$ cat src/rtl/ising_pkg.sv
// ising_pkg: FSM encoding and default sizes shared by the spin readout slice
package ising_pkg;
  typedef enum logic [1:0] {
    ST_IDLE    = 2'd0,
    ST_SETTLE  = 2'd1,
    ST_MEASURE = 2'd2,
    ST_DONE    = 2'd3
  } state_t;
  localparam int CNT_W_DEF  = 16;
  localparam int SETTLE_DEF = 4;
endpackage

$ cat src/rtl/sync_2ff.sv
// sync_2ff: two-flop synchronizer bank, cleared by synchronous active-low reset
module sync_2ff #(
  parameter int W = 1
) (
  input  logic         clk,
  input  logic         rstn,
  input  logic [W-1:0] d,
  output logic [W-1:0] q
);
  logic [W-1:0] s1;
  always_ff @(posedge clk)
    if (!rstn) {q, s1} <= '0;
    else {q, s1} <= {s1, d};
endmodule

$ cat src/rtl/spin_readout.sv
// spin_readout: integrates oscillator/reference phase mismatch over a window and resolves binary spins
module spin_readout
  import ising_pkg::*;
#(
  parameter  int N      = 3,
  parameter  int CNT_W  = CNT_W_DEF,
  parameter  int SETTLE = SETTLE_DEF,
  localparam int SW     = N > 1 ? $clog2(N) : 1
) (
  input  logic             clk,
  input  logic             rstn,
  input  logic [N-1:0]     osc_in,
  input  logic             ref_in,
  input  logic             start,
  input  logic [CNT_W-1:0] window,
  input  logic [SW-1:0]    count_sel,
  output logic             busy,
  output logic             done,
  output logic [N-1:0]     spins,
  output logic [CNT_W-1:0] count_out
);
  logic [N:0]       s;
  logic [N-1:0]     m;
  state_t           state;
  logic [CNT_W-1:0] win_q, cyc;
  logic             accept, settle_end, to_done;
  logic [CNT_W-1:0] res [N];
  sync_2ff #(.W(N + 1)) u_sync (
    .clk  (clk),
    .rstn (rstn),
    .d    ({ref_in, osc_in}),
    .q    (s)
  );
  assign m          = s[N-1:0] ^ {N{s[N]}};
  assign accept     = state == ST_IDLE && start;
  assign settle_end = state == ST_SETTLE && cyc == CNT_W'(SETTLE - 1);
  assign to_done    = (settle_end && win_q == '0) ||
                      (state == ST_MEASURE && cyc == win_q - CNT_W'(1));
  always_ff @(posedge clk)
    if (!rstn) begin
      state <= ST_IDLE;
      win_q <= '0;
      cyc   <= '0;
      busy  <= 1'b0;
      done  <= 1'b0;
    end else begin
      done <= to_done;
      case (state)
        ST_IDLE:
          if (start) begin
            state <= ST_SETTLE;
            win_q <= window;
            cyc   <= '0;
            busy  <= 1'b1;
          end
        ST_SETTLE:
          if (settle_end) begin
            state <= win_q == '0 ? ST_DONE : ST_MEASURE;
            cyc   <= '0;
          end else cyc <= cyc + CNT_W'(1);
        ST_MEASURE:
          if (to_done) state <= ST_DONE;
          else cyc <= cyc + CNT_W'(1);
        ST_DONE: begin
          state <= ST_IDLE;
          busy  <= 1'b0;
        end
      endcase
    end
  for (genvar i = 0; i < N; i++) begin : g_spin
    logic [CNT_W-1:0] c, nx, r;
    logic             sp;
    // nx includes the final accumulation so results land with the done pulse
    assign nx = c + CNT_W'(state == ST_MEASURE && m[i]);
    always_ff @(posedge clk)
      if (!rstn) begin
        c  <= '0;
        r  <= '0;
        sp <= 1'b0;
      end else begin
        c <= accept ? '0 : nx;
        if (to_done) begin
          r  <= nx;
          sp <= {nx, 1'b0} > {1'b0, win_q};
        end
      end
    assign res[i]   = r;
    assign spins[i] = sp;
  end
  always_comb begin
    count_out = '0;
    for (int j = 0; j < N; j++)
      if (count_sel == SW'(j)) count_out = res[j];
  end
endmodule
$ cat config.mk
export PLATFORM = ihp-sg13g2
export DESIGN_NAME = spin_readout
export DESIGN_NICKNAME = d
export VERILOG_FILES = /design/src/rtl/ising_pkg.sv /design/src/rtl/sync_2ff.sv /design/src/rtl/spin_readout.sv
export SDC_FILE = /design/constraint.sdc
export NUM_CORES = 1
export LEC_CHECK = 0
export BUFFER_PORTS_ARGS = -buffer_cell sg13g2_buf_2
export CAP_MARGIN = 15
export CORE_ASPECT_RATIO = 2
export CORE_MARGIN = 30
export CORE_UTILIZATION = 45
export CTS_CLUSTER_SIZE = 4
export DETAILED_ROUTE_END_ITERATION = 16
export GPL_ROUTABILITY_DRIVEN = 0
export PLACE_DENSITY = 0.65
export REMOVE_ABC_BUFFERS = 1
export SKIP_LAST_GASP = 1
export SLEW_MARGIN = 20
export SYNTH_ARGS = -nofsm -noshare
export SYNTH_HDL_FRONTEND = slang
export SYNTH_SLANG_ARGS = --single-unit
$ cat constraint.sdc
create_clock -name clk -period 2.05 [get_ports clk]
set_clock_uncertainty 0.15 [all_clocks]
set_input_delay 0.3075 -clock clk [delete_from_list [all_inputs] [get_ports clk]]
set_output_delay 0.3075 -clock clk [all_outputs]
set_load 0.01 [all_outputs]
; After elaboration in Yosys (flattened, before gate mapping)
; Index checks and enable logic that the tools add are counted.
[op_classes]
n_addsub = 5
order_cmp = 3
n_eq_ne = 11
mux = 14
n_bitwise = 2
reduce_logical = 18
[op_table]
columns = operator, n
row1 = $mux W16, 6
row2 = $gt A17 B16 Y1, 3
row3 = $add A16 B1 Y16, 3
row4 = $pmux W16 S3, 1
row5 = $add A16 B1 Y16 const B, 1
row6 = $eq A16 B16 Y1, 1
row7 = $eq A16 B2 Y1 const B, 1
row8 = $logic_not A16 Y1, 1
row9 = $sub A16 B1 Y16 const B, 1
row10 = $ne A2 B2 Y1 const B, 4
row11 = $pmux W2 S4, 1
row12 = $logic_and A1 B1 Y1, 7
row13 = $eq A2 B2 Y1 const B, 3
row14 = $mux W2, 3
row15 = $reduce_and A3 Y1, 2
row16 = $eq A2 B1 Y1 const B, 2
row17 = $logic_not A2 Y1, 2
row18 = $reduce_and A2 Y1, 2
row19 = $reduce_bool A3 Y1, 1
row20 = $xor A3 B3 Y3, 1
row21 = $mux W1, 2
row22 = $pmux W1 S2, 1
row23 = $reduce_bool A2 Y1, 1
row24 = $reduce_or A2 Y1, 1
row25 = other kinds (2), 2
[totals]
regBits = 143
in_bits = 25

; Logic depth before layout (Yosys ltp)
; Gate-level depths: netlist (run 1).
[logic_depth]
ltp_word = 6
depth_mapped = 14

; Modules after synthesis
; A second synthesis (run 1) with hierarchy kept.
[hier_totals]
hier_cells = 1140
hier_area_um2 = 16588.6
[modules_own_cells]
columns = module, instances, cells_per_inst, area_each_um2
row1 = spin_readout, 1, 1123, 16116.9
row2 = sync_2ff, 1, 17, 471.7

; Worst setup path before layout (run 1)
; Ideal clock, no wire load.
[synth_path]
kind = register to register
start = reg win_q[0]
end = reg cyc[15]
setup_ns = 0.124
arrival_ns = 1.873
t_required_ns = 1.776
setup_slack_ns = -0.096
path_stages_with_launch = 15
n_path_buf = 3
period_less_slack_ns = 2.146
path_cell_list = dfrbpq_1 -> or4_1 -> buf_4 -> nor4_2 -> a21oi_1 -> mux2_1 -> a21oi_1 -> nor4_2 -> a221oi_1 -> buf_2 -> nand4_1 -> buf_4 -> nor4_2 -> xnor2_1 -> nor2_1
[synth_between]
elab_chain_len = 6
elab_cells_between_ends = 8
classes_between = add/sub: 1 / eq/ne: 2 / reduce/logical: 5
[synth_lines]
columns = item, line
row1 = start: declaration, spin_readout.sv:25  ; logic [CNT_W-1:0] win_q, cyc;
row2 = start signal: assignment, spin_readout.sv:52  ; win_q <= window;
row3 = $sub A16 B1 Y16, spin_readout.sv:38  ; (state == ST_MEASURE && cyc == win_q - CNT_W'(1));
row4 = $eq A16 B16 Y1, spin_readout.sv:38
row5 = $logic_and A1 B1 Y1, spin_readout.sv:38
row6 = $logic_or A1 B1 Y1 *, spin_readout.sv:37  ; assign to_done = (settle_end && win_q == '0) ||
row7 = $ne A2 B2 Y1 (no line) *, -
row8 = $reduce_and A3 Y1 (no line) *, -
row9 = end signal: assignment, spin_readout.sv:60  ; end else cyc <= cyc + CNT_W'(1);
row10 = end signal: assignment, spin_readout.sv:63  ; else cyc <= cyc + CNT_W'(1);
row11 = end: declaration, spin_readout.sv:25
; Mark *: on every way between the ends. The rest lies on a longest branch, timed or not.
; A chain may end at the register's enable or synchronous reset.

; Worst setup path in the final report (run 1)
[layout_path]
start = reg win_q[3]
end = reg cyc[15]
; Same word-level chain as after synthesis.

==> results.ini, run 1 <==
[power_and_ir_drop]
total_leakage_power_nw = 994
power_density_nw_per_um2 = 360
ir_drop_uv = 4620

[floorplanning]
die_area_um2 = 63700
ioPinCount = 46
fp.dieW_um = 194
core-area_um2 = 35300
initial_core_util_pct = 45.9
taps = 0
die_h_um = 328
rows = 70

[job]
cap_violations = 0

[layout]
layout-drive-gt1-share_pct = 14.0
fillers = 1948
area_delta_synth_final_pct = 31.5
nets = 1548
multi_input_area_um2 = 8160
ff_latch_area_um2 = 7010
final_cell_area_um2 = 21300
antennaDiodeCount = 0

[route]
wl_metal3_um = 11900
avgViaCountPerCell = 5.61
drc = 0
metal4_length_um = 2710
wl_metal2_um = 21900
routedWlPerCell_um = 23.7
drt-total-wl_um = 36500
drt_iter0_drc = 458
num_vias = 8622
ant_nets = 0
first_pass_iters = 4

[cts]
cts.sinks = 143
cts_tree = done
htree_levels = 5
clockBufferDepth = 3
clk_pin_slew_ps = 30
cts-root-buf = buf_8
clock_latency_ps = 380
cts_buffers = 49

[synthesis]
syn-mean-instance-area_um2 = 14.7
ys_ff_latch = 143
ys_types = 40
seq_area_frac_synth_pct = 43.3
syn-cell-area_um2 = 16200
yosysWarnings = 1
syn_inst = 1103

[timing]
finalSetupViolCount = 67
drv_fanout = 1
drv_slew = 0
finalHoldViolations = 0
relSlewSlack_pct = 88.8
tightest_slew_ps = 281
rsz0062_at_grt = yes
min_period_ps = 2210
fmax_mhz = 453
layout_setup_ws_ps = -157
fin_crit_sh_pct = 108
hold_ws_ps = 42.5

[outcome]
violations = max-fanout violations, negative setup slack
status = finished with violations

[setup_path]
crit_path_end_kind = register
crit_top_cell = nor4_2
worstPathRequired_ps = 2150
cp_slowest_cell = or4_1
worst_ep_arrival_time_ps = 2310
crit_chain = or4_1 -> nor4_2 -> buf_1 -> nand2_2 -> mux2_1 -> nand2b_1 -> nor4_2 -> buf_1 -> a221oi_1 -> nand4_1 -> buf_4 -> nor4_2 -> xnor2_1 -> nor2_1
critical_path_class = reg -> reg
worstPathMaxFanout = 7
slowest_delay_ps = 270
start_kind = register

[global_routing]
antenna_found_initial = 0
use_metal2_pct = 22.3
overflow = 0
grt_pass1_vias = 8134
metal4_usage_pct = 0.742
grt_busiest_layer = Metal2
grt_max_degree = 17
grtUsageTotal_pct = 7.67
grt_pass1_wl_um = 55000
metal3_usage_pct = 9.09

[place]
post_dp_cell_area_um2 = 18700
hpwl_um = 28500
pre_cts_slack_ps = -244
io_buffers = 45

[worst_hold_path]
min_path_type = in -> reg

[through the flow]
stage / instances / TNS (ps) / util [%] / total power (W)
2_1_floorplan: 1145 / -45250 / - / 0.00409
3_3_place_gp: 1430 / -6110 / 52.9 / 0.00426
3_5_place_dp: 1430 / -9790 / 52.9 / 0.00426
4_1_cts: 1526 / -555 / 59.5 / 0.00768
5_1_grt: 1536 / -10800 / 60.3 / 0.00788
6_report: 1536 / -3340 / 60.3 / 0.00767
[path summary, 6_finish.rpt]
| kind | startpoint | end | slack, ps | depth (start not counted) |
|---|---|---|---|---|
| hold / removal | rstn | u_sync.s1[1] | 40 | 2 |
| setup reg to reg | win_q[3] | cyc[15] | -160 | 14 |
| hold reg to reg | u_sync.s1[2] | u_sync.q[2] | 130 | 1 |
| setup / recovery | win_q[3] | cyc[15] | -160 | 14 |
[report_power, final]
part | total (W) | switching, W | internal (W)
Clock | 0.00339 | 0.00106 | 0.00233
Combinational | 0.000448 | 0.000261 | 0.000187
Sequential | 0.00383 | 0.0000161 | 0.00382
Total | 0.00767 | 0.00133 | 0.00634
[logic make-up after synthesis]
logic type / Yosys count / synth area share [%]
AO/OA/AOI/OAI: 191 / 11.5
buffers and inverters: 136 / 7.75
flip-flops: 143 / 43.3
AND/OR/NAND/NOR: 546 / 29.6
multiplexers: 7 / 0.784
XOR/XNOR: 79 / 7.08
other: 1 / 0.0448
[registers in the layout, indices dropped and copies added, names as in the netlist]
register   count
done           1
g_spin.r      48
win_q         16
cyc           16
g_spin.c      48
u_sync.s1      4
state          2
u_sync.q       4
g_spin.sp      3
busy           1
[Yosys cell counts]
master / n / area (µm²)
nor4_1: 11 / 120
inv_2: 1 / 7.26
or2_2: 2 / 21.8
buf_4: 8 / 116
nor4_2: 5 / 109
nor2b_1: 32 / 290
or2_1: 13 / 118
nand2b_1: 35 / 318
nand4_1: 27 / 294
or3_2: 2 / 29.0
a221oi_1: 11 / 160
o21ai_1: 85 / 771
buf_2: 16 / 145
a21o_1: 11 / 140
nor2b_2: 1 / 12.7
a21oi_1: 69 / 626
and4_2: 1 / 16.3
xor2_1: 24 / 348
nor2_2: 2 / 21.8
nand3_1: 27 / 245
and3_1: 7 / 88.9
nand3b_1: 5 / 63.5
inv_1: 35 / 191
mux2_1: 7 / 127
nand2_2: 1 / 10.9
or3_1: 4 / 50.8
buf_1: 61 / 443
or4_1: 9 / 131
tiehi: 1 / 7.26
and4_1: 2 / 29.0
nor2_1: 155 / 1120
a22oi_1: 15 / 163
nor3_2: 1 / 16.3
buf_8: 15 / 354
nand2_1: 96 / 697
or4_2: 1 / 16.3
dfrbpq_1: 143 / 7010
nor3_1: 53 / 481
and2_1: 54 / 490
xnor2_1: 55 / 798
[critical path: cells and delay by family (launching register included)]
kind | cells | cell delay, ps
xor+xnor | 1 | 130
simple gates | 8 | 980
mux | 1 | 150
compound gates | 1 | 170
buf+inv | 3 | 350
flops | 1 | 170
[cell usage in the layout (no fill, tap or decap), types with 27 or more instances in the layout]
cell type / synthesis / final
o21ai_1: 85 / 85
a21oi_1: 69 / 64
xnor2_1: 55 / 55
inv_1: 35 / 50
dfrbpq_1: 143 / 138
buf_8: 15 / 44
nor2b_1: 32 / 32
nand3_1: 27 / 27
nor3_1: 53 / 37
nand2_1: 96 / 89
buf_1: 61 / 206
nand2b_1: 35 / 34
tiehi: 1 / 143
buf_2: 16 / 72
nor2_1: 155 / 144
nand4_1: 27 / 27
and2_1: 54 / 54
[area by class of cell]
type / count / share of cell area, %
Sequential cell: 143 / 32.9
Clock buffer: 49 / 7.06
Timing Repair Buffer: 327 / 15.5
Inverter: 36 / 0.929
Clock inverter: 15 / 0.383
Tie cell: 143 / 4.87
Multi-Input combinational cell: 823 / 38.3
[routing by layer]
| metal | vias up | part of all wire, % |
|---|---|---|
| Metal1 | 4509 | - |
| Metal3 | 334 | 33 |
| Metal2 | 3779 | 60 |
| Metal5 | - | 0 |
| Metal4 | 0 | 7.4 |
[repair_timing]
| action | in CTS | in global routing |
|---|---|---|
| setup buffers | 12 | 11 |
| endpoints found under the setup margin | 66 | 70 |
| gates resized for setup | 44 | 35 |
| hold endpoints to repair | 20 | 0 |
| pin swaps | 35 | 23 |
| hold buffers | 20 | 0 |
Power figures use the tool's default switching activity.
==> run 2: changes to the inputs <==
Settings changed: CAP_MARGIN 15 to 20, CORE_UTILIZATION 45 to 50, PLACE_DENSITY 0.65 to 0.71, RECOVER_POWER set to 100.
==> run 2 against run 1 <==
- worst setup slack got worse by 52 ps
- sequential share of layout area is 0.19 points higher
- the run still ends with max-fanout violations, negative setup slack unresolved
- power up 0.25%
- largest cell class unchanged
- utilization increased by 5.6 points
==> results.ini, run 2 (synthesized netlist as in run 1, its figures left out) <==
[global_routing]
grtUsageTotal_pct = 8.25
grt_pass1_vias = 8398
grt_pass1_wl_um = 56500
antenna_found_initial = 0
grt_max_degree = 17
overflow = 0

[power_and_ir_drop]
net-switching-power_w = 0.00134
power_frac_comb_pct = 6.0
total_leakage_power_nw = 802
p_clk_share_pct = 44.2
power_density_nw_per_um2 = 364
internal-power_w = 0.00635
seqPwrFrac_pct = 49.8
p_sw_share_pct = 17.5
ir_drop_uv = 20400

[floorplanning]
fp.dieW_um = 187
die_area_um2 = 58900
initial_core_util_pct = 50.5
die_h_um = 315
ioPinCount = 46
rows = 67
core-area_um2 = 32100
taps = 0

[place]
post_dp_cell_area_um2 = 18700
hpwl_um = 28300
io_buffers = 45
pre_cts_slack_ps = -413

[setup_path]
start_kind = register
worst_ep_arrival_time_ps = 2360
crit_chain = or4_1 -> nor4_2 -> buf_2 -> buf_8 -> a21o_1 -> a21oi_2 -> nand2b_1 -> a21o_1 -> a221oi_1 -> nand4_1 -> buf_4 -> nor4_2 -> xnor2_1 -> nor2_1
worstPathMaxFanout = 6
crit_path_end_kind = register
reg2reg_from = win_q[3]
slowest_delay_ps = 250
critical_path_class = reg -> reg
cp_slowest_cell = or4_1
setup.worst_path.start = win_q[3]
worstPathRequired_ps = 2160

[timing]
drv_fanout = 1
finalSetupTns_ps = -7640
finalHoldViolations = 0
drv_slew = 0
min_period_ps = 2260
relSlewSlack_pct = 88.6
finalSetupViolCount = 67
rsz0062_at_grt = yes
fin_crit_sh_pct = 110
layout_setup_ws_ps = -209
fmax_mhz = 443
tightest_slew_ps = 285

[route]
ant_nets = 0
num_vias = 8936
drt-total-wl_um = 36500
avgViaCountPerCell = 5.75
drc = 0
routedWlPerCell_um = 23.5
drt_iter0_drc = 578
first_pass_iters = 5

[outcome]
status = finished with violations
violations = max-fanout violations, negative setup slack

[worst_hold_path]
min_path_type = in -> reg
min_from = start

[layout]
largestRegisters = g_spin.c x48, g_spin.r x48
antennaDiodeCount = 0
area_delta_synth_final_pct = 30.6
final_util_pct = 65.9
final_cell_area_um2 = 21100
final_common_cell = buf_1
layout-drive-gt1-share_pct = 10.9
most-common-layout-cells = 243 x buf_1, 153 x nor2_1, 143 x tiehi, 142 x dfrbpq_1, 92 x nand2_1
nets = 1565

[cts]
clock_latency_ps = 380
cts_buffers = 49
cts-root-buf = buf_8
cts_tree = done
htree_levels = 5
clockBufferDepth = 3
cts.sinks = 143
clk_pin_slew_ps = 30

[job]
cap_violations = 0

## run 2: changes by cell type in the layout (fill, tap and decap cells not counted), moves of 4 or more
cell	previous run	this run
dfrbpq_1	138	142
nor2_1	144	153
nor3_2	17	9
buf_2	72	50
nor3_1	37	45
dfrbpq_2	5	1
buf_1	206	243
nor2_2	13	4
buf_16	26	20
buf_8	44	51
## run 2: path summary, 6_finish.rpt
| check | to | slack, ps | cells past startpoint |
|---|---|---|---|
| worst max-delay path | cyc[15] | -210 | 14 |
| worst min-delay path | state[0] | 110 | 5 |
| worst max register to register | cyc[15] | -210 | 14 |
| worst min register to register | u_sync.q[1] | 120 | 1 |
## run 2: cell type report
type	count	area, µm²
clock buffer	49	1500
sequential	143	7010
inverter	36	198
fill	1675	10900
multi-input combinational	823	8040
timing repair buffer	344	3280
tie	143	1040
clock inverter	15	81.6
## run 2: routing by layer
metal,GRT usage (%),routed length (µm)
Metal5,0,18
Metal2,24.5,21000
Metal4,1.31,3690
Metal3,9.28,11800
## run 2: power by group through the flow
stage	clock network (W)	registers [W]	logic (W)
2_1_floorplan	0	0.00388	0.000215
3_3_place_gp	0	0.00386	0.000398
3_5_place_dp	0	0.00386	0.000406
4_1_cts	0.00342	0.00383	0.000438
5_1_grt	0.00355	0.00383	0.000511
6_report	0.00340	0.00383	0.000465
## run 2: critical path, delay by kind of cell, from the launching register on
family / cells / cell delay, ps
simple gates: 6 / 790
compound gates: 4 / 550
buf+inv: 3 / 350
flops: 1 / 180
xor+xnor: 1 / 120
## run 2: what timing repair did
action,CTS,global route
endpoints found under the setup margin,66,70
endpoints found under the hold margin,20,0
setup buffers,17,16
resized for setup,41,24
hold buffers,20,0
pin swaps,24,18
## run 2: stage by stage
| step | cells | hold slack, ps | total power (W) |
|---|---|---|---|
| floorplan | 1145 | 98.6 | 0.00409 |
| global placement | 1436 | 112 | 0.00426 |
| detailed placement | 1439 | 115 | 0.00427 |
| CTS | 1538 | 79.5 | 0.00769 |
| global route | 1553 | 106 | 0.00790 |
| finish | 1553 | 108 | 0.00769 |
==> run 3: changes to the inputs <==
Settings changed: SKIP_LAST_GASP 1 to unset.
==> run 3 against run 2 <==
- the flow still finishes with violations (max-fanout violations, negative setup slack)
- sequential power is essentially flat
- critical endpoint is now g_spin[0].sp
- largest cell class unchanged
- critical path type unchanged
- non-clock buffer count grew 3
- largest power group unchanged
- worst setup slack gained 36 ps
==> results.ini, run 3 (synthesized netlist as in run 1, its figures left out) <==
[outcome]
status = finished with violations
violations = max-fanout violations, negative setup slack

[floorplanning]
die_h_um = 315
core-area_um2 = 32100
fp.dieW_um = 187
initial_core_util_pct = 50.5
die_area_um2 = 58900
taps = 0
ioPinCount = 46
rows = 67

[setup_path]
crit_chain = nor2b_2 -> buf_2 -> nand4_1 -> xor2_1 -> a21o_1 -> a221oi_1 -> a221oi_1 -> o21ai_1 -> a22oi_1 -> nor4_2 -> o21ai_1 -> nor3_2
worst_ep_arrival_time_ps = 2320
worstPathRequired_ps = 2140
cp_slowest_cell = dfrbpq_1
worstPathMaxFanout = 4
slowest_delay_ps = 200
critical_path_class = reg -> reg
start_kind = register
crit_path_end_kind = register

[worst_hold_path]
min_path_type = in -> reg

[place]
io_buffers = 45
hpwl_um = 28300

[route]
avgViaCountPerCell = 5.88
routedWlPerCell_um = 24.7
drc = 0
drt_iter0_drc = 678
first_pass_iters = 6
num_vias = 9143
drt-total-wl_um = 38400
ant_nets = 0

[timing]
fmax_mhz = 450
layout_setup_ws_ps = -173
finalSetupViolCount = 68
finalHoldViolations = 0
min_period_ps = 2220
drv_slew = 0
fin_crit_sh_pct = 108
drv_fanout = 1
rsz0062_at_grt = yes
relSlewSlack_pct = 88.0
tightest_slew_ps = 301

[global_routing]
grt_busiest_layer = Metal2
grt_pass1_vias = 8399
grt_pass1_wl_um = 56600
grt_max_degree = 17
metal4_usage_pct = 1.37
grtUsageTotal_pct = 8.28
overflow = 0
metal3_usage_pct = 9.26
antenna_found_initial = 0
use_metal2_pct = 24.5

[layout]
layout-drive-gt1-share_pct = 14.9
final_util_pct = 68.7
most-common-layout-cells = 235 x buf_1, 143 x tiehi, 142 x dfrbpq_1, 141 x nor2_1, 85 x o21ai_1
antennaDiodeCount = 0
ff_latch_area_um2 = 7010
fillers = 1580
largestRegisters = g_spin.c x48, g_spin.r x48
nets = 1568
multi_input_area_um2 = 8310
area_delta_synth_final_pct = 36.1
final_common_cell = buf_1

[power_and_ir_drop]
p_clk_share_pct = 44.2
power_density_nw_per_um2 = 350
power_frac_comb_pct = 6.1
seqPwrFrac_pct = 49.7
internal-power_w = 0.00635
net-switching-power_w = 0.00136
ir_drop_uv = 12400
p_sw_share_pct = 17.6
total_leakage_power_nw = 777
power_w = 0.00771

[job]
cap_violations = 0

[cts]
clk_pin_slew_ps = 30
cts_buffers = 49
cts_tree = done
cts-root-buf = buf_8
cts.sinks = 143
clock_latency_ps = 370
htree_levels = 5
clockBufferDepth = 3

## run 3: cell count changes in the layout (fill, tap and decap cells not counted), moves of 8 or more
cell and change:
nand2_1 -17, buf_1 -8, nor3_2 +21, buf_16 +17
nor2_1 -12, nand2_2 +17, nor3_1 -21, nor2_2 +12
## run 3: area by class of cell
cell class,count,share of cell area [%]
multi-input combinational,823,37.7
timing repair buffer,347,17.7
tie,143,4.71
clock buffer,49,6.82
clock inverter,15,0.370
sequential,143,31.8
inverter,36,0.897
## run 3: path summary, 6_finish.rpt
| check | end | from | cells past startpoint | slack (ps) |
|---|---|---|---|---|
| setup / recovery | g_spin[0].sp | state[1] | 12 | -170 |
| hold reg to reg | u_sync.q[1] | u_sync.s1[1] | 1 | 120 |
| setup reg to reg | g_spin[0].sp | state[1] | 12 | -170 |
| hold / removal | state[0] | start | 5 | 100 |
## run 3: power groups by stage
stage	Combinational, W	Clock [W]	Sequential (W)
6_report	0.000473	0.00340	0.00383
5_1_grt	0.000518	0.00356	0.00383
4_1_cts	0.000440	0.00342	0.00383
3_5_place_dp	0.000406	0	0.00386
3_3_place_gp	0.000398	0	0.00386
2_1_floorplan	0.000215	0	0.00388
## run 3: worst max-delay path: cells and delay by family (launching register included)
kind                      cells  cell delay (ps)
and+or+nand+nor               4              630
xor gates and xnor gates      1              150
DFF                           1              200
buffers and inverters         1              120
AOI/OAI and AO/OA             6              820
## run 3: stage by stage
| step | setup WS [ps] | cells | hold slack, ps | setup TNS [ps] | instance area (µm²) |
|---|---|---|---|---|---|
| floorplan | -983 | 1145 | 98.6 | -45250 | 16200 |
| global placement | -213 | 1436 | 112 | -9630 | 18600 |
| detailed placement | -413 | 1439 | 115 | -14390 | 18700 |
| CTS | -185 | 1538 | 79.5 | -5260 | 21000 |
| global route | -358 | 1556 | 106 | -14930 | 22000 |
| finish | -173 | 1556 | 105 | -6870 | 22000 |
## run 3: metal layers
| metal | routed length, µm | share of wire (%) |
|---|---|---|
| Metal2 | 22000 | 57 |
| Metal3 | 12100 | 32 |
| Metal4 | 4270 | 11 |
| Metal5 | 24 | 0.062 |
## run 3: timing repair
action / in CTS / in global routing
hold endpoints to repair: 20 / 0
setup endpoints to repair: 66 / 70
setup buffers: 17 / 21
gates resized for setup: 48 / 113
pin swaps: 25 / 51
hold buffers: 20 / 0
